This run uses the ASAP7 PDK with modified .lib files. The gates' delay, capacitance and power values were changed, so the results differ from those of the original ASAP7. The other PDK files (.lef, .gds, wire RC) are unchanged.

**src/rtl/onehot_encoder_pipe.sv**
```systemverilog
// Purpose: one-hot to binary index encoder (MSB-first: bit WIDTH-1 -> index 0) with a not-one-hot flag and saturating error count.
// Latency: 2 cycles (vector accepted at edge N gives out_valid=1 after edge N+1); 1 vector/cycle when out_ready=1.
// Backpressure: valid/ready on both sides; in_ready is combinational from out_ready, stages hold while the output is stalled.
//
// Ports:
//   clk, reset                         clock, synchronous active-high reset
//   in_valid/in_ready/in_onehot        upstream handshake and select vector
//   out_valid/out_ready/out_idx/out_err downstream handshake, encoded index, not-one-hot flag
//   err_clr/err_count                  clear and value of the errored-transfer counter
module onehot_encoder_pipe #(
   parameter int WIDTH = 32,
   parameter int IDX_W = 5,
   parameter int CNT_W = 8
) (
   input  logic             clk,
   input  logic             reset,
   input  logic             in_valid,
   output logic             in_ready,
   input  logic [WIDTH-1:0] in_onehot,
   output logic             out_valid,
   input  logic             out_ready,
   output logic [IDX_W-1:0] out_idx,
   output logic             out_err,
   input  logic             err_clr,
   output logic [CNT_W-1:0] err_count
);

   localparam int GW  = WIDTH / 4;          // bits per group
   localparam int LW  = IDX_W - 2;          // local index width
   localparam int LWS = (LW > 0) ? LW : 1;  // storage width, WIDTH=4 leaves no local bits

   typedef struct packed {
      logic           any;
      logic           multi;
      logic [LWS-1:0] loc;
   } grp_t;

   logic             s1_valid;
   grp_t             s1_grp [4];
   grp_t             grp_c  [4];
   logic [GW-1:0]    gb     [4];
   logic             s2_load;
   logic             s1_load;
   logic [1:0]       sel;
   logic [2:0]       nset;
   logic [IDX_W-1:0] idx_c;
   logic             err_c;

   assign s2_load  = !out_valid || out_ready;
   assign s1_load  = !s1_valid || s2_load;
   assign in_ready = s1_load;

   // Group 0 holds the most significant bits, so it carries the lowest indices.
   always_comb begin
      for (int g = 0; g < 4; g++) begin
         gb[g] = in_onehot[WIDTH-1-g*GW -: GW];
      end
   end

   // Within a group, local position p corresponds to bit GW-1-p; scanning down
   // leaves the lowest local index (most significant set bit) as the winner.
   always_comb begin
      for (int g = 0; g < 4; g++) begin
         grp_c[g].any   = |gb[g];
         grp_c[g].multi = |(gb[g] & (gb[g] - GW'(1)));
         grp_c[g].loc   = '0;
         for (int p = GW - 1; p >= 0; p--) begin
            if (gb[g][GW-1-p]) begin
               grp_c[g].loc = LWS'(p);
            end
         end
      end
   end

   // Combine: lowest-numbered set group wins; error if zero or several
   // groups are set, or the winning group itself is multi-hot.
   always_comb begin
      sel  = '0;
      nset = '0;
      for (int g = 3; g >= 0; g--) begin
         if (s1_grp[g].any) begin
            sel = 2'(g);
         end
         nset = nset + 3'(s1_grp[g].any);
      end
      idx_c = (IDX_W'(sel) << LW) | IDX_W'(s1_grp[sel].loc);
      err_c = (nset != 3'd1) || s1_grp[sel].multi;
   end

   // Stage 1: per-group summaries; data only moves when a real vector arrives.
   always_ff @(posedge clk) begin
      if (reset) begin
         s1_valid <= 1'b0;
         for (int g = 0; g < 4; g++) begin
            s1_grp[g] <= '0;
         end
      end else if (s1_load) begin
         s1_valid <= in_valid;
         if (in_valid) begin
            for (int g = 0; g < 4; g++) begin
               s1_grp[g] <= grp_c[g];
            end
         end
      end
   end

   // Stage 2: output register; a bubble clears out_valid but keeps idx/err.
   always_ff @(posedge clk) begin
      if (reset) begin
         out_valid <= 1'b0;
         out_idx   <= '0;
         out_err   <= 1'b0;
      end else if (s2_load) begin
         out_valid <= s1_valid;
         if (s1_valid) begin
            out_idx <= idx_c;
            out_err <= err_c;
         end
      end
   end

   // Counts errored output transfers; clear beats a same-cycle increment.
   always_ff @(posedge clk) begin
      if (reset || err_clr) begin
         err_count <= '0;
      end else if (out_valid && out_ready && out_err && (err_count != '1)) begin
         err_count <= err_count + CNT_W'(1);
      end
   end

endmodule

```
**config.mk**
```make
export PLATFORM = asap7
export DESIGN_NAME = onehot_encoder_pipe
export DESIGN_NICKNAME = d
export VERILOG_FILES = /design/src/rtl/onehot_encoder_pipe.sv
export SDC_FILE = /design/constraint.sdc
export NUM_CORES = 1
export LEC_CHECK = 0
export ABC_AREA = 1
export BUFFER_PORTS_ARGS = -buffer_cell BUFx3_ASAP7_75t_R
export CORE_ASPECT_RATIO = 1.5
export CORE_MARGIN = 1
export CORE_UTILIZATION = 45
export CORNER = WC
export DETAILED_ROUTE_END_ITERATION = 8
export HOLD_SLACK_MARGIN = 15.0
export PLACE_DENSITY_LB_ADDON = 0.08
export SYNTH_ARGS = -nofsm -noshare
export SYNTH_HDL_FRONTEND = slang
export SYNTH_SLANG_ARGS = --single-unit
export TNS_END_PERCENT = 10
export WC_NLDM_LIB_FILES = /design/modified/asap7sc7p5t_AO_RVT_SS_nldm_211120.lib /design/modified/asap7sc7p5t_INVBUF_RVT_SS_nldm_220122.lib /design/modified/asap7sc7p5t_OA_RVT_SS_nldm_211120.lib /design/modified/asap7sc7p5t_SIMPLE_RVT_SS_nldm_211120.lib /design/modified/asap7sc7p5t_SEQ_RVT_SS_nldm_220123.lib
```
**constraint.sdc**
```tcl
# times in ps, capacitances in fF
create_clock -name clk -period 400 [get_ports clk]
set_input_delay 100 -clock clk [delete_from_list [all_inputs] [get_ports clk]]
set_output_delay 100 -clock clk [all_outputs]
set_load 10 [all_outputs]
```
**asap7_excerpts/config.mk**
```make
# Excerpt of asap7/config.mk
# A value set with ?= is a default, which the design's own settings replace.
export DONT_USE_CELLS          = *x1p*_ASAP7* *xp*_ASAP7*
export DONT_USE_CELLS          += SDF* ICG*
export PLACE_DENSITY ?= 0.60
export MIN_ROUTING_LAYER       ?= M2
export MIN_CLK_ROUTING_LAYER   ?= M4
export MAX_ROUTING_LAYER       ?= M7
```
**asap7_excerpts/tech.lef**
```lef
# Excerpt of asap7/lef/asap7_tech_1x_201209.lef
LAYER M1
  TYPE ROUTING ;
  DIRECTION VERTICAL ;
  PITCH 0.036 ;
  WIDTH 0.018 ;
END M1
LAYER M2
  TYPE ROUTING ;
  DIRECTION HORIZONTAL ;
  WIDTH 0.018 ;
  PITCH 0.045 0.036 ;
END M2
LAYER M3
  TYPE ROUTING ;
  DIRECTION VERTICAL ;
  PITCH 0.036 ;
  WIDTH 0.018 ;
END M3
LAYER M4
  TYPE ROUTING ;
  DIRECTION HORIZONTAL ;
  PITCH 0.048 ;
  WIDTH 0.024 ;
END M4
LAYER M5
  TYPE ROUTING ;
  DIRECTION VERTICAL ;
  PITCH 0.048 ;
  WIDTH 0.024 ;
END M5
LAYER M6
  TYPE ROUTING ;
  DIRECTION HORIZONTAL ;
  PITCH 0.064 ;
  WIDTH 0.032 ;
END M6
LAYER M7
  TYPE ROUTING ;
  DIRECTION VERTICAL ;
  PITCH 0.064 ;
  WIDTH 0.032 ;
  TYPE ROUTING ;
  DIRECTION VERTICAL ;
END M7
# Excerpt of asap7/lef/asap7sc7p5t_28_R_1x_220121a.lef
SITE asap7sc7p5t
  CLASS CORE ;
  SIZE 0.054 BY 0.270 ;
END asap7sc7p5t
```
**asap7_excerpts/setRC.tcl**
```tcl
# Excerpt of asap7/setRC.tcl
# Resistance in kohm and capacitance in fF, per um of wire. Final timing uses extracted values instead.
set_layer_rc -layer M2 -resistance 4.62311E-02 -capacitance 1.84542E-01
set_layer_rc -layer M3 -resistance 3.63251E-02 -capacitance 1.53955E-01
set_layer_rc -layer M4 -resistance 2.03083E-02 -capacitance 1.89434E-01
set_layer_rc -layer M5 -resistance 1.93005E-02 -capacitance 1.71593E-01
set_layer_rc -layer M6 -resistance 1.18619E-02 -capacitance 1.76146E-01
set_layer_rc -layer M7 -resistance 1.25311E-02 -capacitance 1.47030E-01
set_wire_rc -signal -resistance 3.23151E-02 -capacitance 1.73323E-01
set_wire_rc -clock -resistance 5.13971E-02 -capacitance 1.44549E-01
```
**asap7_excerpts/modified/cells.lib**
```liberty
/* modified .lib (not the original values) */
/* An excerpt, not the whole library; the values are the modified ones that the flow read. It holds,
   for a selection of cell families, the type with the most total area after synthesis of the first
   run. It also covers part of the worst setup path after synthesis of the first run. Delay tables
   are given for some arcs of that path, cut to the rows and columns near its slews and loads. Of an
   arc's conditions, only those that set its delay on the path are kept. The other tables are
   samples, cut to their first index points. Units and nominal conditions, the same in each file,
   are given once. Everything else is left out. */
/* /design/modified/asap7sc7p5t_AO_RVT_SS_nldm_211120.lib (modified) */
library (asap7sc7p5t_AO_RVT_SS_nldm_211120) {
  delay_model : table_lookup;
  capacitive_load_unit (1,ff);
  leakage_power_unit : "1pW";
  time_unit : "1ps";
  voltage_unit : "1V";
  input_threshold_pct_fall : 50;
  input_threshold_pct_rise : 50;
  nom_voltage : 0.63;
  output_threshold_pct_fall : 50;
  output_threshold_pct_rise : 50;
  slew_lower_threshold_pct_fall : 10;
  slew_lower_threshold_pct_rise : 10;
  slew_upper_threshold_pct_fall : 90;
  slew_upper_threshold_pct_rise : 90;
  lu_table_template (delay_template_7x7_x1) {
    variable_1 : input_net_transition;
    variable_2 : total_output_net_capacitance;
  }
  power_lut_template (power_template_7x7_x1) {
    variable_1 : input_transition_time;
    variable_2 : total_output_net_capacitance;
  }
  cell (AOI21x1_ASAP7_75t_R) {
    area : 0.11664;
    leakage_power () {
      value : 651.157;
    }
    pin (Y) {
      direction : output;
      function : "(!A1 * !B) + (!A2 * !B)";
      timing () {
        related_pin : "B";
        timing_sense : negative_unate;
        timing_type : combinational;
        when : "(A1 * !A2)";
        cell_fall (delay_template_7x7_x1) {
          index_1 ("10, 20, 40, 80");
          index_2 ("0.72, 1.44");
          values ( \
            "11.2272, 14.0662", \
            "14.7902, 18.0173", \
            "19.9322, 24.2579", \
            "26.9682, 33.2524" \
          );
        }
      }
      internal_power () {
        related_pin : "B";
        when : "(!A1 * !A2)";
        rise_power (power_template_7x7_x1) {
          index_1 ("5, 10");
          index_2 ("0.36, 0.72");
          values ( \
            "0.146476, 0.14827", \
            "0.143952, 0.144903" \
          );
        }
      }
    }
    pin (A1) {
      direction : input;
      capacitance : 0.998566;
    }
    pin (A2) {
      direction : input;
      capacitance : 0.858791;
    }
    pin (B) {
      direction : input;
      capacitance : 1.03436;
    }
  }
}
/* /design/modified/asap7sc7p5t_INVBUF_RVT_SS_nldm_220122.lib (modified) */
library (asap7sc7p5t_INVBUF_RVT_SS_nldm_211120) {
  lu_table_template (delay_template_7x7_x1) {
    variable_1 : input_net_transition;
    variable_2 : total_output_net_capacitance;
  }
  cell (BUFx12f_ASAP7_75t_R) {
    area : 0.26244;
    leakage_power () {
      value : 5997.16;
    }
    pin (Y) {
      direction : output;
      function : "A";
      timing () {
        related_pin : "A";
        timing_sense : positive_unate;
        timing_type : combinational;
        cell_fall (delay_template_7x7_x1) {
          index_1 ("10, 20, 40");
          index_2 ("5.76, 11.52, 23.04, 46.08");
          values ( \
            "24.7336, 28.0999, 33.7912, 43.7084", \
            "28.1875, 31.5639, 37.1934, 47.1316", \
            "34.828, 38.2819, 43.9472, 53.9043" \
          );
        }
      }
    }
    pin (A) {
      direction : input;
      capacitance : 2.67622;
    }
  }
  cell (INVx1_ASAP7_75t_R) {
    area : 0.04374;
    leakage_power () {
      value : 311.15;
    }
    pin (Y) {
      direction : output;
      function : "!A";
    }
    pin (A) {
      direction : input;
      capacitance : 0.671369;
    }
  }
  cell (INVx5_ASAP7_75t_R) {
    area : 0.10206;
    pin (Y) {
      direction : output;
      function : "!A";
      timing () {
        related_pin : "A";
        timing_sense : negative_unate;
        timing_type : combinational;
        cell_fall (delay_template_7x7_x1) {
          index_1 ("40, 80");
          index_2 ("2.88, 5.76, 11.52");
          values ( \
            "10.6782, 14.1138, 19.1475", \
            "14.3287, 19.0403, 26.1947" \
          );
        }
      }
    }
    pin (A) {
      direction : input;
      capacitance : 3.12944;
    }
  }
}
/* /design/modified/asap7sc7p5t_OA_RVT_SS_nldm_211120.lib (modified) */
library (asap7sc7p5t_OA_RVT_SS_nldm_211120) {
  lu_table_template (delay_template_7x7_x1) {
    variable_1 : input_net_transition;
    variable_2 : total_output_net_capacitance;
  }
  cell (OA21x2_ASAP7_75t_R) {
    area : 0.10206;
    leakage_power () {
      value : 1697.06;
    }
    pin (Y) {
      direction : output;
      function : "(A1 * B) + (A2 * B)";
      timing () {
        related_pin : "A1";
        timing_sense : positive_unate;
        timing_type : combinational;
        cell_rise (delay_template_7x7_x1) {
          index_1 ("5, 10");
          index_2 ("1.44, 2.88, 5.76");
          values ( \
            "38.0486, 45.3594, 58.1195", \
            "39.9778, 47.2986, 60.0629" \
          );
        }
      }
    }
    pin (A1) {
      direction : input;
      capacitance : 0.584826;
    }
    pin (A2) {
      direction : input;
      capacitance : 0.618933;
    }
    pin (B) {
      direction : input;
      capacitance : 0.606033;
    }
  }
}
/* /design/modified/asap7sc7p5t_SIMPLE_RVT_SS_nldm_211120.lib (modified) */
library (asap7sc7p5t_SIMPLE_RVT_SS_nldm_211120) {
  lu_table_template (delay_template_7x7_x1) {
    variable_1 : input_net_transition;
    variable_2 : total_output_net_capacitance;
  }
  power_lut_template (power_template_7x7_x1) {
    variable_1 : input_transition_time;
    variable_2 : total_output_net_capacitance;
  }
  cell (AND2x2_ASAP7_75t_R) {
    area : 0.08748;
    leakage_power () {
      value : 813.046;
    }
    pin (Y) {
      direction : output;
      function : "(A * B)";
    }
    pin (A) {
      direction : input;
      capacitance : 0.474346;
    }
    pin (B) {
      direction : input;
      capacitance : 0.519811;
    }
  }
  cell (AND2x4_ASAP7_75t_R) {
    area : 0.1458;
    pin (Y) {
      direction : output;
      function : "(A * B)";
      timing () {
        related_pin : "B";
        timing_sense : positive_unate;
        timing_type : combinational;
        cell_rise (delay_template_7x7_x1) {
          index_1 ("10, 20, 40, 80");
          index_2 ("2.88, 5.76, 11.52");
          values ( \
            "36.3149, 43.5108, 56.2602", \
            "40.5859, 47.7586, 60.5198", \
            "48.4717, 55.6305, 68.3789", \
            "59.7349, 67.104, 80.0797" \
          );
        }
      }
    }
    pin (A) {
      direction : input;
      capacitance : 1.00998;
    }
    pin (B) {
      direction : input;
      capacitance : 0.969765;
    }
  }
  cell (MAJx2_ASAP7_75t_R) {
    area : 0.13122;
    leakage_power () {
      value : 2044.89;
    }
    pin (Y) {
      direction : output;
      function : "(A * B) + (A * C) + (B * C)";
      timing () {
        related_pin : "A";
        timing_sense : positive_unate;
        timing_type : combinational;
        cell_rise (delay_template_7x7_x1) {
          index_1 ("5, 10, 20");
          index_2 ("1.44, 2.88");
          values ( \
            "36.1494, 42.8634", \
            "37.8884, 44.5837", \
            "41.533, 48.2137" \
          );
        }
      }
    }
    pin (A) {
      direction : input;
      capacitance : 0.722644;
    }
    pin (B) {
      direction : input;
      capacitance : 1.3601;
    }
    pin (C) {
      direction : input;
      capacitance : 1.14741;
    }
  }
  cell (NAND2x1_ASAP7_75t_R) {
    area : 0.08748;
    leakage_power () {
      value : 489.552;
    }
    pin (Y) {
      direction : output;
      function : "(!A) + (!B)";
      timing () {
        related_pin : "A";
        timing_sense : negative_unate;
        timing_type : combinational;
        cell_rise (delay_template_7x7_x1) {
          index_1 ("5, 10");
          index_2 ("0.72, 1.44, 2.88");
          values ( \
            "12.9827, 17.0994, 25.1592", \
            "14.4088, 18.5608, 26.6541" \
          );
        }
      }
    }
    pin (A) {
      direction : input;
      capacitance : 1.33185;
    }
    pin (B) {
      direction : input;
      capacitance : 1.3312;
    }
  }
  cell (NOR2x1_ASAP7_75t_R) {
    area : 0.08748;
    leakage_power () {
      value : 1027.92;
    }
    pin (Y) {
      direction : output;
      function : "(!A * !B)";
      timing () {
        related_pin : "B";
        timing_sense : negative_unate;
        timing_type : combinational;
        cell_rise (delay_template_7x7_x1) {
          index_1 ("5, 10, 20");
          index_2 ("0.72, 1.44");
          values ( \
            "10.4825, 14.5634", \
            "11.6062, 15.7055", \
            "14.2019, 18.2725" \
          );
        }
      }
      internal_power () {
        related_pin : "B";
        rise_power (power_template_7x7_x1) {
          index_1 ("5, 10");
          index_2 ("0.72, 1.44");
          values ( \
            "0.162947, 0.165319", \
            "0.158578, 0.161423" \
          );
        }
      }
    }
    pin (A) {
      direction : input;
      capacitance : 0.996617;
    }
    pin (B) {
      direction : input;
      capacitance : 1.01299;
    }
  }
  cell (OR3x1_ASAP7_75t_R) {
    area : 0.08748;
    leakage_power () {
      value : 444.644;
    }
    pin (Y) {
      direction : output;
      function : "(A) + (B) + (C)";
      timing () {
        related_pin : "A";
        timing_sense : positive_unate;
        timing_type : combinational;
        cell_rise (delay_template_7x7_x1) {
          index_1 ("5, 10");
          index_2 ("0.72, 1.44, 2.88");
          values ( \
            "13.6681, 17.1307, 23.7658", \
            "14.9072, 18.3868, 25.0531" \
          );
        }
      }
    }
    pin (A) {
      direction : input;
      capacitance : 0.587622;
    }
    pin (B) {
      direction : input;
      capacitance : 0.546666;
    }
    pin (C) {
      direction : input;
      capacitance : 0.547224;
    }
  }
  cell (XOR2x2_ASAP7_75t_R) {
    area : 0.16038;
    leakage_power () {
      value : 2073.66;
    }
    pin (Y) {
      direction : output;
      function : "(A * !B) + (!A * B)";
      timing () {
        related_pin : "A";
        timing_sense : positive_unate;
        timing_type : combinational;
        when : "!B";
        cell_rise (delay_template_7x7_x1) {
          index_1 ("5, 10, 20");
          index_2 ("1.44, 2.88");
          values ( \
            "30.7768, 36.4654", \
            "32.1338, 37.8103", \
            "34.4716, 40.1479" \
          );
        }
      }
    }
    pin (A) {
      direction : input;
      capacitance : 0.881145;
    }
    pin (B) {
      direction : input;
      capacitance : 0.937202;
    }
  }
}
/* /design/modified/asap7sc7p5t_SEQ_RVT_SS_nldm_220123.lib (modified) */
library (asap7sc7p5t_SEQ_RVT_SS_nldm_220123) {
  lu_table_template (delay_template_7x7) {
    variable_1 : input_net_transition;
    variable_2 : total_output_net_capacitance;
  }
  power_lut_template (passive_power_template_7x1) {
    variable_1 : input_transition_time;
  }
  cell (DFFHQNx1_ASAP7_75t_R) {
    area : 0.2916;
    leakage_power () {
      value : 1101.88;
    }
    pin (QN) {
      direction : output;
      function : "IQN";
      timing () {
        related_pin : "CLK";
        timing_sense : non_unate;
        timing_type : rising_edge;
        cell_rise (delay_template_7x7) {
          index_1 ("5, 10");
          index_2 ("0.72, 1.44");
          values ( \
            "50.2923, 55.8703", \
            "51.6114, 57.1856" \
          );
        }
      }
    }
    pin (CLK) {
      direction : input;
      capacitance : 0.446638;
      internal_power () {
        when : "(!D * !QN)";
        fall_power (passive_power_template_7x1) {
          index_1 ("5, 10");
          values ( \
            "0.514484, 0.512087" \
          );
        }
      }
    }
    pin (D) {
      direction : input;
      capacitance : 0.524726;
    }
    ff (IQN,IQNN) {
      clocked_on : "CLK";
      next_state : "!D";
    }
  }
}
```
(results with the modified .lib)
== The excerpt's cells in the synthesized netlist of the first run ==
{| class="wikitable"
|+ Instances and area
! cell !! number !! total area (um^2)
|-
| DFFHQNx1 || 36 || 10.498
|-
| AOI21x1 || 43 || 5.016
|-
| NOR2x1 || 53 || 4.636
|-
| INVx1 || 79 || 3.455
|-
| NAND2x1 || 15 || 1.312
|-
| OR3x1 || 15 || 1.312
|-
| OA21x2 || 10 || 1.021
|-
| AND2x2 || 8 || 0.700
|-
| MAJx2 || 4 || 0.525
|-
| XOR2x2 || 3 || 0.481
|-
| BUFx12f || 1 || 0.262
|-
| AND2x4 || 1 || 0.146
|-
| INVx5 || 1 || 0.102
|-
| types not in the excerpt (18) || 62 || 7.261
|-
| all cells || 331 || 36.727
|}

== Cell delays on the worst setup path before layout of the first run ==
OpenSTA, ideal clock, no wires.

* Kind: input to register
* Input arrival: 100.0 ps

{| class="wikitable"
|+ Arcs
! cell !! arc !! transitions !! input slew (ps) !! output load (fF) !! arc delay (ps)
|-
| NOR2x2 || B to Y || fall to rise || 0.0 || 2.56 || 12.5
|-
| AND2x4 || B to Y || rise to rise || 25.4 || 3.88 || 45.2
|-
| NOR2x2 || B to Y || rise to fall || 27.8 || 2.71 || 18.5
|-
| NOR2x2 || B to Y || fall to rise || 20.4 || 10.93 || 40.9
|-
| INVx5 || A to Y || rise to fall || 72.4 || 7.73 || 20.4
|-
| BUFx12f || A to Y || fall to fall || 21.9 || 11.95 || 32.4
|-
| NOR2x1 || B to Y || fall to rise || 17.8 || 1.03 || 15.4
|-
| AOI21x1 || B to Y || rise to fall || 21.4 || 1.28 || 17.7
|-
| INVx2 || A to Y || fall to rise || 25.4 || 0.52 || 8.2
|}

* Data arrival time: 311.2 ps
* Required time: 380.4 ps
* Path slack: 69.2 ps

(results with the modified .lib)
==> metrics.txt, run 1 <==
# TYPE chip_impl_metric gauge
chip_impl_metric{name="achievable-frequency",unit="MHz"} 2610
chip_impl_metric{name="synth_cells",unit=""} 331
chip_impl_info{name="synth_largest_area_cell",value="DFFHQNx1"} 1
chip_impl_metric{name="die_height",unit="um"} 13.1
chip_impl_metric{name="grtUsagem2",unit="%"} 11.6
chip_impl_metric{name="cts_post_setup_buffers_inserted",unit=""} 0
chip_impl_metric{name="hpwlAfterDp",unit="um"} 560
chip_impl_metric{name="final_antenna_net_count",unit=""} 0
chip_impl_metric{name="routed-via-count",unit=""} 2562
chip_impl_info{name="crit_path_start_kind",value="flop"} 1
chip_impl_metric{name="grt.total_usage",unit="%"} 7.12
chip_impl_metric{name="portBuffers",unit=""} 52
chip_impl_metric{name="syn-mean-instance-area",unit="um2"} 0.111
chip_impl_metric{name="worstPathMaxFanout",unit=""} 4
chip_impl_metric{name="syn2layout_area_growth",unit="%"} 19.5
chip_impl_metric{name="worstPathBufferInverterCount",unit=""} 2
chip_impl_metric{name="fp.coreArea",unit="um2"} 79.3
chip_impl_metric{name="netlist.area_leader.share",unit="%"} 28.6
chip_impl_metric{name="postSynthNetCount",unit=""} 368
chip_impl_metric{name="routed_vias_inst",unit=""} 5.49
chip_impl_metric{name="wire_length_of_the_first_global_routing_pass",unit="mm"} 1.10
chip_impl_metric{name="h-tree-depth",unit=""} 2
chip_impl_metric{name="max_cap_violations",unit=""} 0
chip_impl_metric{name="setup_tns",unit="ps"} 0
chip_impl_metric{name="die_area",unit="um2"} 122
chip_impl_metric{name="p_per_area",unit="nW/um2"} 4830
chip_impl_metric{name="globalRouteOverflowTotal",unit=""} 0
chip_impl_metric{name="worst_ir_drop_vdd",unit="mV"} 1.58
chip_impl_metric{name="final_design_area_excluding_fillers",unit="um2"} 43.9
chip_impl_metric{name="max_slew_headroom",unit="%"} 55.4
chip_impl_info{name="synth_ff_type",value="DFFHQNx1"} 1
chip_impl_metric{name="synth-compound-area-share",unit="%"} 26.3
chip_impl_metric{name="cts_repair_resize_count",unit=""} 0
chip_impl_info{name="grt_busiest_layer",value="M3"} 1
chip_impl_metric{name="cts_made_buffers",unit=""} 5
chip_impl_metric{name="drt_iter0_markers",unit=""} 18
chip_impl_info{name="crit_type",value="reg -> out"} 1
chip_impl_metric{name="rows",unit=""} 40
chip_impl_metric{name="synth-seq-area-share",unit="%"} 28.6
chip_impl_metric{name="via_count_of_the_first_global_routing_pass",unit=""} 2698
chip_impl_metric{name="use_m4",unit="%"} 2.68
chip_impl_metric{name="post_dp_cell_area",unit="um2"} 43.1
chip_impl_info{name="critical_path.endpoint_type",value="primary output"} 1
chip_impl_metric{name="synth_simple_gate_area_share",unit="%"} 30.6
chip_impl_info{name="grt_setup_unrepaired",value="false"} 1
chip_impl_metric{name="detail_route.drc_violations",unit=""} 0
chip_impl_info{name="cts_tree",value="built"} 1
chip_impl_metric{name="slew_violations",unit=""} 0
chip_impl_info{name="cts-root-buf",value="BUFx4"} 1
chip_impl_metric{name="drt_pass1_iterations",unit=""} 4
chip_impl_info{name="outcome",value="completed"} 1
chip_impl_metric{name="io-pin-count",unit=""} 53
chip_impl_metric{name="clkSlewWorstSetupHoldPaths",unit="ps"} 32
chip_impl_metric{name="wl_per_cell",unit="um"} 1.38
chip_impl_metric{name="postRouteWirelength",unit="um"} 643
chip_impl_metric{name="asyncSetResetFlopFracSynth",unit="%"} 0
chip_impl_metric{name="maximum_number_of_pins_on_one_net_before_global_route_repair",unit=""} 16
chip_impl_metric{name="fill_cells",unit=""} 490
chip_impl_info{name="post_synth_main_area_contributors",value="DFFHQNx1 (29%), AOI21x1 (14%), NOR2x1 (13%), INVx1 (9.4%), NAND2x1 (3.6%)"} 1
chip_impl_metric{name="leakagePower",unit="nW"} 247
chip_impl_metric{name="initial_core_util",unit="%"} 46.3
chip_impl_metric{name="synthesis.area",unit="um2"} 36.7
chip_impl_metric{name="post_synth_xor_area_fraction",unit="%"} 1.31
chip_impl_metric{name="synth_fa_ha_area_share",unit="%"} 1.43
chip_impl_metric{name="worstSkewPairLatency",unit="ps"} 79
chip_impl_metric{name="finalSetupViolations",unit=""} 0
chip_impl_metric{name="nNetsFinal",unit=""} 423
chip_impl_metric{name="drive_above_1_share",unit="%"} 27.6
chip_impl_metric{name="worstPathArrival",unit="ps"} 283
chip_impl_metric{name="synth_warnings",unit=""} 1
chip_impl_info{name="most_numerous_cell_types_in_the_synthesized_netlist",value="INVx1 (79), NOR2x1 (53), AOI21x1 (43)"} 1
chip_impl_metric{name="tightest_slew",unit="ps"} 143
chip_impl_metric{name="netlist-cell-type-count",unit=""} 31
chip_impl_metric{name="critical_path_required",unit="ps"} 300
chip_impl_info{name="class_of_the_worst_hold_path",value="in -> reg"} 1
chip_impl_metric{name="clock-sinks",unit=""} 36
chip_impl_info{name="yosysMostFrequentCell",value="INVx1"} 1
chip_impl_info{name="synth_comb_area_leader",value="simple AND/OR/NAND/NOR gates"} 1
chip_impl_metric{name="ant_cells",unit=""} 0
chip_impl_metric{name="overall_die_width",unit="um"} 9.38
chip_impl_info{name="critical_path.top_delay_family",value="flip-flops"} 1
chip_impl_metric{name="final_min_period_over_clock_period",unit="%"} 95.8
chip_impl_metric{name="cts_max_path_buffers",unit=""} 2
chip_impl_metric{name="hold_viol_final",unit=""} 0
chip_impl_info{name="library_cell_contributing_the_largest_single_delay_on_the_critical_path",value="DFFHQNx1"} 1
chip_impl_info{name="timing.critical_path.cells",value="NOR2x2 -> AND2x4 -> INVx1 -> BUFx3"} 1
chip_impl_metric{name="final.setup_skew",unit="ps"} 5.30
chip_impl_metric{name="m3_usage",unit="%"} 17.3
chip_impl_metric{name="timing.reg2reg.setup_slack",unit="ps"} 79
chip_impl_metric{name="final.min_clock_period",unit="ps"} 383
chip_impl_metric{name="ys_seq_elements",unit=""} 36
chip_impl_metric{name="timing.critical_path.slowest_cell_delay",unit="ps"} 74
chip_impl_metric{name="routability_driven_placement_congestion_ratio",unit=""} 0.554
chip_impl_metric{name="cts_hold_buffers",unit=""} 0
## sequential cells by signal, indices dropped and copies added, names as in the netlist
signal,cells
err_count,8
out_err,1
out_idx,5
out_valid,1
s1_grp,20
s1_valid,1
## metrics by stage
| stage | total power [mW] | setup WS, ps | instances | util, % | hold WS, ps |
|---|---|---|---|---|---|
| after floorplan | 0.146 | 69.2 | 331 | - | 66.7 |
| after global placement | 0.160 | 37.3 | 459 | 54.3 | 71.2 |
| after detailed placement | 0.160 | 34.3 | 459 | 54.3 | 73.3 |
| after CTS | 0.214 | 14.3 | 467 | 55.3 | 55.1 |
| after global routing | 0.219 | 4.20 | 467 | 55.3 | 53.7 |
| final | 0.212 | 16.7 | 467 | 55.3 | 56.3 |
## final timing paths
path / startpoint / to / cells after the start
max: out_valid$_SDFFE_PP0P_ / in_ready / 4
min: reset / out_err$_SDFFE_PP0P_ / 2
max reg2reg: out_valid$_SDFFE_PP0P_ / s1_grp[3][1]$_SDFFCE_PP0P_ / 6
min reg2reg: s1_grp[3][4]$_SDFFCE_PN0P_ / s1_grp[3][4]$_SDFFCE_PN0P_ / 1
## cells by family after synthesis
logic type	Yosys count
AO/OA/AOI/OAI	83
flip-flops	36
XOR/XNOR	3
buffers and inverters	88
AND/OR/NAND/NOR	117
adder cells (fa/ha/maj)	4
## per-layer routing
layer | wire (um) | vias to the layer above
M5 | 24 | 0
M4 | 44 | 25
M6 | 0 | 0
M7 | 0 | -
M3 | 365 | 94
M1 | - | 1148
M2 | 208 | 1295
## layout make-up
| class | count | area [um2] | share of cell area, % |
|---|---|---|---|
| repair buffers | 52 | 4.55 | 10.4 |
| inverters | 84 | 3.79 | 8.64 |
| flip-flops and latches | 36 | 10.5 | 23.9 |
| multi-input cells | 207 | 21.9 | 49.9 |
| well taps | 80 | 2.33 | 5.31 |
| clock buffers | 8 | 0.831 | 1.89 |
## report_power, final
group	total, mW	switching [mW]	internal, mW
clock	0.0560	0.0272	0.0288
combinational	0.0522	0.0317	0.0203
sequential	0.104	0.00317	0.101
total	0.212	0.0621	0.150
## cell usage in the layout, fill, tap and decap left out, types with 4 or more instances in the layout
master	count
AOI21x1	43
MAJx2	4
DFFHQNx1	36
OR2x2	6
INVx1	79
OAI21x1	5
BUFx4	5
NOR2x1	53
NOR2x2	5
NAND2x1	15
AO21x1	11
OA21x2	10
AND2x2	8
BUFx3	52
OR3x1	15
NOR3x1	8
AO22x2	4
INVx2	4
Note: power is estimated with default switching activity, not from simulation.
==> run 2, diff against run 1 <==
--- a/config.mk
+++ b/config.mk
@@ -5,7 +5,7 @@
 export SDC_FILE = /design/constraint.sdc
 export NUM_CORES = 1
 export LEC_CHECK = 0
-export ABC_AREA = 1
+export ABC_AREA = 0
 export BUFFER_PORTS_ARGS = -buffer_cell BUFx3_ASAP7_75t_R
 export CORE_ASPECT_RATIO = 1.5
 export CORE_MARGIN = 1
@@ -14,6 +14,7 @@
 export DETAILED_ROUTE_END_ITERATION = 8
 export HOLD_SLACK_MARGIN = 15.0
 export PLACE_DENSITY_LB_ADDON = 0.08
+export SLEW_MARGIN = 20
 export SYNTH_ARGS = -nofsm -noshare
 export SYNTH_HDL_FRONTEND = slang
 export SYNTH_SLANG_ARGS = --single-unit
(results with the modified .lib)
==> metrics.txt, run 2 <==
# TYPE chip_impl_metric gauge
chip_impl_metric{name="numPlacedInstances",unit=""} 397
chip_impl_info{name="synth_largest_area_cell",value="DFFHQNx1"} 1
chip_impl_metric{name="worstPathMaxFanout",unit=""} 4
chip_impl_metric{name="placement.setup.worst_slack",unit="ps"} 14.9
chip_impl_metric{name="slew_violations",unit=""} 0
chip_impl_metric{name="cts_hold_buffers",unit=""} 0
chip_impl_metric{name="detail_route.drc_violations",unit=""} 0
chip_impl_info{name="largestRegisters",value="s1_grp (20), err_count (8), out_idx (5)"} 1
chip_impl_metric{name="critical_path_required",unit="ps"} 300
chip_impl_metric{name="post_dp_cell_area",unit="um2"} 37.6
chip_impl_info{name="grt_setup_unrepaired",value="false"} 1
chip_impl_metric{name="worstPathArrival",unit="ps"} 273
chip_impl_metric{name="finalSetupViolations",unit=""} 0
chip_impl_metric{name="routability_driven_placement_congestion_ratio",unit=""} 0.542
chip_impl_metric{name="cts_post_setup_buffers_inserted",unit=""} 0
chip_impl_metric{name="io-pin-count",unit=""} 53
chip_impl_info{name="crit_type",value="reg -> out"} 1
chip_impl_metric{name="synth_fa_ha_area_share",unit="%"} 2.47
chip_impl_metric{name="hpwlAfterDp",unit="um"} 472
chip_impl_metric{name="initial_core_util",unit="%"} 46.9
chip_impl_metric{name="post_layout_nonfiller_instances",unit=""} 404
chip_impl_metric{name="synthesis.area",unit="um2"} 31.9
chip_impl_metric{name="worstSkewPairLatency",unit="ps"} 77
chip_impl_metric{name="synth_simple_gate_area_share",unit="%"} 24.5
chip_impl_metric{name="max_slew_headroom",unit="%"} 71.6
chip_impl_metric{name="globalRouteOverflowTotal",unit=""} 0
chip_impl_metric{name="wl_per_cell",unit="um"} 1.41
chip_impl_metric{name="drt_pass1_iterations",unit=""} 4
chip_impl_metric{name="final_min_period_over_clock_period",unit="%"} 93.3
chip_impl_metric{name="synth_cells",unit=""} 283
chip_impl_info{name="synth_comb_area_leader",value="compound AO/OA/AOI/OAI gates"} 1
chip_impl_metric{name="synth-seq-area-share",unit="%"} 33.0
chip_impl_metric{name="h-tree-depth",unit=""} 2
chip_impl_metric{name="hold_viol_final",unit=""} 0
chip_impl_metric{name="wire_length_of_the_first_global_routing_pass",unit="um"} 954
chip_impl_info{name="outcome",value="completed"} 1
chip_impl_metric{name="synth-compound-area-share",unit="%"} 25.9
chip_impl_metric{name="m4WireLength",unit="um"} 40
chip_impl_metric{name="postSynthNetCount",unit=""} 320
chip_impl_metric{name="grt.total_usage",unit="%"} 6.61
chip_impl_metric{name="postRouteWirelength",unit="um"} 569
chip_impl_metric{name="final.setup_skew",unit="ps"} 7.60
chip_impl_metric{name="cts_max_path_buffers",unit=""} 2
chip_impl_metric{name="via_count_of_the_first_global_routing_pass",unit=""} 2378
chip_impl_info{name="library_cell_contributing_the_largest_single_delay_on_the_critical_path",value="DFFHQNx1"} 1
chip_impl_metric{name="routed_vias_inst",unit=""} 6.04
chip_impl_info{name="synth_ff_type",value="DFFHQNx1"} 1
chip_impl_metric{name="syn-mean-instance-area",unit="um2"} 0.113
chip_impl_metric{name="final_design_area_excluding_fillers",unit="um2"} 38.4
chip_impl_info{name="most_numerous_cell_types_in_the_synthesized_netlist",value="INVx1 (61), DFFHQNx1 (36), OR3x1 (27)"} 1
chip_impl_metric{name="final.min_clock_period",unit="ps"} 373
chip_impl_metric{name="final_critical_path_setup_slack",unit="ps"} 26.7
chip_impl_metric{name="worst_ir_drop_vdd",unit="mV"} 1.10
chip_impl_metric{name="leakagePower",unit="nW"} 209
chip_impl_metric{name="netlist-cell-type-count",unit=""} 31
chip_impl_metric{name="ys_seq_elements",unit=""} 36
chip_impl_info{name="most-common-layout-cells",value="INVx1 (61), BUFx3 (54), DFFHQNx1 (36)"} 1
chip_impl_metric{name="cts_made_buffers",unit=""} 5
chip_impl_info{name="final_common_cell",value="INVx1"} 1
chip_impl_metric{name="syn2layout_area_growth",unit="%"} 20.4
chip_impl_info{name="critical_path.endpoint_type",value="primary output"} 1
chip_impl_metric{name="achievable-frequency",unit="MHz"} 2680
chip_impl_metric{name="clock-sinks",unit=""} 36
chip_impl_info{name="timing.critical_path.cells",value="OR3x1 -> BUFx2 -> BUFx3"} 1
chip_impl_info{name="crit_path_start_kind",value="flop"} 1
chip_impl_metric{name="asyncSetResetFlopFracSynth",unit="%"} 0
chip_impl_metric{name="max_cap_violations",unit=""} 0
chip_impl_metric{name="overall_die_width",unit="um"} 8.87
chip_impl_metric{name="ant_cells",unit=""} 0
chip_impl_metric{name="routed-via-count",unit=""} 2441
chip_impl_metric{name="rows",unit=""} 37
chip_impl_info{name="class_of_the_worst_hold_path",value="in -> reg"} 1
chip_impl_info{name="yosysMostFrequentCell",value="INVx1"} 1
chip_impl_info{name="regMostFlops",value="s1_grp"} 1
chip_impl_metric{name="wl_m2",unit="um"} 198
chip_impl_metric{name="netlist.area_leader.share",unit="%"} 33.0
chip_impl_metric{name="setup_tns",unit="ps"} 0
chip_impl_metric{name="die_height",unit="um"} 12.3
chip_impl_info{name="post_synth_main_area_contributors",value="DFFHQNx1 (33%), INVx1 (8.4%), OR3x1 (7.4%), AO21x1 (5.5%), OR4x1 (4.2%)"} 1
chip_impl_metric{name="p_per_area",unit="nW/um2"} 5160
chip_impl_metric{name="drive_above_1_share",unit="%"} 31.8
chip_impl_info{name="top_signal_layer_used",value="M5"} 1
chip_impl_metric{name="drt_iter0_markers",unit=""} 57
chip_impl_metric{name="portBuffers",unit=""} 52
chip_impl_metric{name="final_antenna_net_count",unit=""} 0
chip_impl_metric{name="clkSlewWorstSetupHoldPaths",unit="ps"} 45
chip_impl_metric{name="nNetsFinal",unit=""} 367
chip_impl_metric{name="cts_repair_resize_count",unit=""} 0
chip_impl_metric{name="post_synth_xor_area_fraction",unit="%"} 0.503
chip_impl_metric{name="timing.critical_path.slowest_cell_delay",unit="ps"} 78
chip_impl_info{name="cts-root-buf",value="BUFx2"} 1
chip_impl_metric{name="pwr_total",unit="uW"} 198
chip_impl_metric{name="tightest_slew",unit="ps"} 90.9
chip_impl_metric{name="m3WireLength",unit="um"} 298
chip_impl_metric{name="die_area",unit="um2"} 109
chip_impl_metric{name="maximum_number_of_pins_on_one_net_before_global_route_repair",unit=""} 21
chip_impl_metric{name="synth_warnings",unit=""} 1
chip_impl_metric{name="number_of_flip_flops_in_the_largest_register",unit=""} 20
chip_impl_info{name="cts_tree",value="built"} 1
chip_impl_metric{name="fp.coreArea",unit="um2"} 68.0
-- run 2: metrics by stage --
step / util, % / hold WS (ps)
after floorplan: - / 66.3
after CTS: 56.4 / 35.2
after detailed placement: 55.4 / 69.0
final: 56.4 / 37.2
after global routing: 56.4 / 30.2
after global placement: 55.4 / 69.6
-- run 2: cell type report --
cell class / count / area (um2)
Clock buffer: 7 / 0.714
Multi-Input combinational cell: 165 / 17.0
Inverter: 61 / 2.67
Tap cell: 74 / 2.16
Timing Repair Buffer: 61 / 5.31
Sequential cell: 36 / 10.5
Fill cell: 395 / 29.6
-- run 2: path summary, 6_finish.rpt --
kind / start / to / slack [ps] / cells past startpoint
worst min-delay path: err_clr / err_count[7]$_SDFFE_PP0P_ / 37 / 2
worst max register to register: out_valid$_SDFFE_PP0P_ / s1_grp[1][3]$_SDFFCE_PN0P_ / 71 / 5
worst min register to register: out_idx[2]$_SDFFE_PP0P_ / out_idx[2]$_SDFFE_PP0P_ / 68 / 1
worst max-delay path: out_valid$_SDFFE_PP0P_ / in_ready / 27 / 3
-- run 2: power by group --
group          leakage, nW  internal (mW)  switching (mW)  total, mW
registers             34.0          0.101         0.00324      0.104
clock network         6.00         0.0238          0.0260     0.0498
logic                  169         0.0207          0.0234     0.0442
total                  209          0.145          0.0526      0.198
-- run 2: cells by family (layout without fill, tap and decap cells) --
logic type               count (synthesis)  in the layout
buffers and inverters                   82            129
AND/OR/NAND/NOR                         85             85
AO/OA/AOI/OAI                           73             73
flip-flops                              36             36
adder cells (fa/ha/maj)                  6              6
XOR/XNOR                                 1              1
-- run 2: layer usage --
metal	GRT usage, %	up-vias
M1	-	1068
M2	11.3	1252
M3	14.9	92
M4	2.60	29
M5	3.14	0
M6	0	0
M7	0	-
-- run 2: critical path, delay by kind of cell, from the launching register on --
kind	cells	cell delay [ps]
buf+inv	2	80
flops	1	78
simple gates	1	38
==> run 3, diff against run 2 <==
--- a/config.mk
+++ b/config.mk
@@ -5,7 +5,7 @@
 export SDC_FILE = /design/constraint.sdc
 export NUM_CORES = 1
 export LEC_CHECK = 0
-export ABC_AREA = 0
+export ABC_AREA = 1
 export BUFFER_PORTS_ARGS = -buffer_cell BUFx3_ASAP7_75t_R
 export CORE_ASPECT_RATIO = 1.5
 export CORE_MARGIN = 1
@@ -14,6 +14,7 @@
 export DETAILED_ROUTE_END_ITERATION = 8
 export HOLD_SLACK_MARGIN = 15.0
 export PLACE_DENSITY_LB_ADDON = 0.08
+export REMOVE_ABC_BUFFERS = 1
 export SLEW_MARGIN = 20
 export SYNTH_ARGS = -nofsm -noshare
 export SYNTH_HDL_FRONTEND = slang
(results with the modified .lib)
==> metrics.txt, run 3 (synthesis gave the netlist of run 1 again) <==
# TYPE chip_impl_metric gauge
chip_impl_metric{name="hold_viol_final",unit=""} 0
chip_impl_metric{name="final_design_area_excluding_fillers",unit="um2"} 43.9
chip_impl_metric{name="portBuffers",unit=""} 52
chip_impl_metric{name="final.min_clock_period",unit="ps"} 381
chip_impl_metric{name="achievable-frequency",unit="MHz"} 2630
chip_impl_metric{name="rows",unit=""} 40
chip_impl_metric{name="cts_hold_buffers",unit=""} 0
chip_impl_metric{name="cts_post_setup_buffers_inserted",unit=""} 0
chip_impl_info{name="grt_setup_unrepaired",value="false"} 1
chip_impl_info{name="crit_path_start_kind",value="flop"} 1
chip_impl_metric{name="max_slew_headroom",unit="%"} 55.3
chip_impl_metric{name="final_antenna_net_count",unit=""} 0
chip_impl_metric{name="cts_repair_resize_count",unit=""} 0
chip_impl_metric{name="die_area",unit="um2"} 122
chip_impl_metric{name="globalRouteOverflowTotal",unit=""} 0
chip_impl_metric{name="whs",unit="ps"} 57.6
chip_impl_metric{name="overall_die_width",unit="um"} 9.38
chip_impl_metric{name="nNetsFinal",unit=""} 423
chip_impl_metric{name="use_m4",unit="%"} 2.58
chip_impl_info{name="cts_tree",value="built"} 1
chip_impl_metric{name="via_count_of_the_first_global_routing_pass",unit=""} 2652
chip_impl_info{name="timing.critical_path.cells",value="NOR2x2 -> AND2x4 -> INVx1 -> BUFx3"} 1
chip_impl_metric{name="final.setup_skew",unit="ps"} 4.52
chip_impl_metric{name="clkSlewWorstSetupHoldPaths",unit="ps"} 32
chip_impl_metric{name="post_dp_cell_area",unit="um2"} 43.1
chip_impl_metric{name="maximum_number_of_pins_on_one_net_before_global_route_repair",unit=""} 16
chip_impl_metric{name="routed-via-count",unit=""} 2551
chip_impl_metric{name="clock-sinks",unit=""} 36
chip_impl_info{name="critical_path.endpoint_type",value="primary output"} 1
chip_impl_metric{name="drt_iter0_markers",unit=""} 16
chip_impl_metric{name="leakagePower",unit="nW"} 247
chip_impl_metric{name="fp.coreArea",unit="um2"} 79.3
chip_impl_metric{name="tightest_slew",unit="ps"} 143
chip_impl_metric{name="syn2layout_area_growth",unit="%"} 19.5
chip_impl_metric{name="worstPathBufferInverterCount",unit=""} 2
chip_impl_metric{name="wl_per_cell",unit="um"} 1.36
chip_impl_metric{name="h-tree-depth",unit=""} 2
chip_impl_metric{name="grt.total_usage",unit="%"} 6.84
chip_impl_info{name="largestRegisters",value="s1_grp (20), err_count (8), out_idx (5)"} 1
chip_impl_metric{name="number_of_flip_flops_in_the_largest_register",unit=""} 20
chip_impl_metric{name="io-pin-count",unit=""} 53
chip_impl_metric{name="p_per_area",unit="nW/um2"} 4830
chip_impl_metric{name="worstSkewPairLatency",unit="ps"} 79
chip_impl_info{name="library_cell_contributing_the_largest_single_delay_on_the_critical_path",value="DFFHQNx1"} 1
chip_impl_metric{name="max_cap_violations",unit=""} 0
chip_impl_metric{name="setup_tns",unit="ps"} 0
chip_impl_metric{name="m3_usage",unit="%"} 16.2
chip_impl_metric{name="drive_above_1_share",unit="%"} 27.6
chip_impl_info{name="min_from",value="reset"} 1
chip_impl_metric{name="initial_core_util",unit="%"} 46.3
chip_impl_info{name="crit_start",value="out_valid$_SDFFE_PP0P_"} 1
chip_impl_metric{name="cts_made_buffers",unit=""} 5
chip_impl_info{name="critical_path.reg2reg.startpoint",value="out_valid$_SDFFE_PP0P_"} 1
chip_impl_metric{name="postRouteWirelength",unit="um"} 636
chip_impl_metric{name="wire_length_of_the_first_global_routing_pass",unit="mm"} 1.06
chip_impl_metric{name="worstPathMaxFanout",unit=""} 4
chip_impl_info{name="class_of_the_worst_hold_path",value="in -> reg"} 1
chip_impl_info{name="outcome",value="completed"} 1
chip_impl_info{name="regMostFlops",value="s1_grp"} 1
chip_impl_metric{name="pwr_total",unit="uW"} 212
chip_impl_metric{name="final_min_period_over_clock_period",unit="%"} 95.2
chip_impl_metric{name="hpwlAfterDp",unit="um"} 555
chip_impl_info{name="crit_type",value="reg -> out"} 1
chip_impl_metric{name="detail_route.drc_violations",unit=""} 0
chip_impl_metric{name="routability_driven_placement_congestion_ratio",unit=""} 0.540
chip_impl_metric{name="grtUsagem2",unit="%"} 11.1
chip_impl_metric{name="drt_pass1_iterations",unit=""} 2
chip_impl_metric{name="timing.critical_path.slowest_cell_delay",unit="ps"} 74
chip_impl_info{name="critical_path.top_delay_family",value="flip-flops"} 1
chip_impl_metric{name="slew_violations",unit=""} 0
chip_impl_info{name="cts-root-buf",value="BUFx4"} 1
chip_impl_metric{name="fill_cells",unit=""} 472
chip_impl_info{name="grt_busiest_layer",value="M3"} 1
chip_impl_metric{name="worstPathArrival",unit="ps"} 281
chip_impl_info{name="most-common-layout-cells",value="INVx1 (79), NOR2x1 (53), BUFx3 (52)"} 1
chip_impl_metric{name="cts_max_path_buffers",unit=""} 2
chip_impl_metric{name="die_height",unit="um"} 13.1
chip_impl_metric{name="finalSetupViolations",unit=""} 0
chip_impl_info{name="final_common_cell",value="INVx1"} 1
chip_impl_metric{name="fin_util",unit="%"} 55.3
chip_impl_metric{name="routed_vias_inst",unit=""} 5.46
chip_impl_metric{name="ant_cells",unit=""} 0
chip_impl_metric{name="worst_ir_drop_vdd",unit="mV"} 1.76
chip_impl_metric{name="critical_path_required",unit="ps"} 300
run 3: per-stage QoR:
step	setup slack [ps]	cells
2_1_floorplan	83.6	327
3_3_place_gp	35.9	459
5_1_grt	6.47	467
6_report	19.3	467
3_5_place_dp	32.9	459
4_1_cts	16.6	467
run 3: layout make-up:
class / instances / area (um2) / share of cell area, %
timing repair buffer: 52 / 4.55 / 10.4
tap: 80 / 2.33 / 5.31
sequential: 36 / 10.5 / 23.9
inverter: 84 / 3.79 / 8.64
multi-input combinational: 207 / 21.9 / 49.9
clock buffer: 8 / 0.831 / 1.89
run 3: final timing paths:
kind	endpoint	slack, ps	cells past startpoint
max	in_ready	19	4
min	out_err$_SDFFE_PP0P_	58	2
max reg2reg	s1_grp[3][1]$_SDFFCE_PP0P_	80	6
min reg2reg	s1_grp[3][1]$_SDFFCE_PP0P_	72	1
run 3: routing by layer:
layer / routed length, um / vias to the layer above / part of all wire (%)
M7: 0 / - / 0
M6: 0 / 0 / 0
M5: 32 / 0 / 5.0
M4: 41 / 29 / 6.4
M3: 358 / 74 / 56
M2: 203 / 1300 / 32
M1: - / 1148 / -
run 3: power breakdown:
part	switching, mW	internal (mW)	leakage (nW)	total [mW]
logic	0.0318	0.0203	206	0.0522
registers	0.00319	0.101	33.8	0.104
clock network	0.0273	0.0288	7.12	0.0562
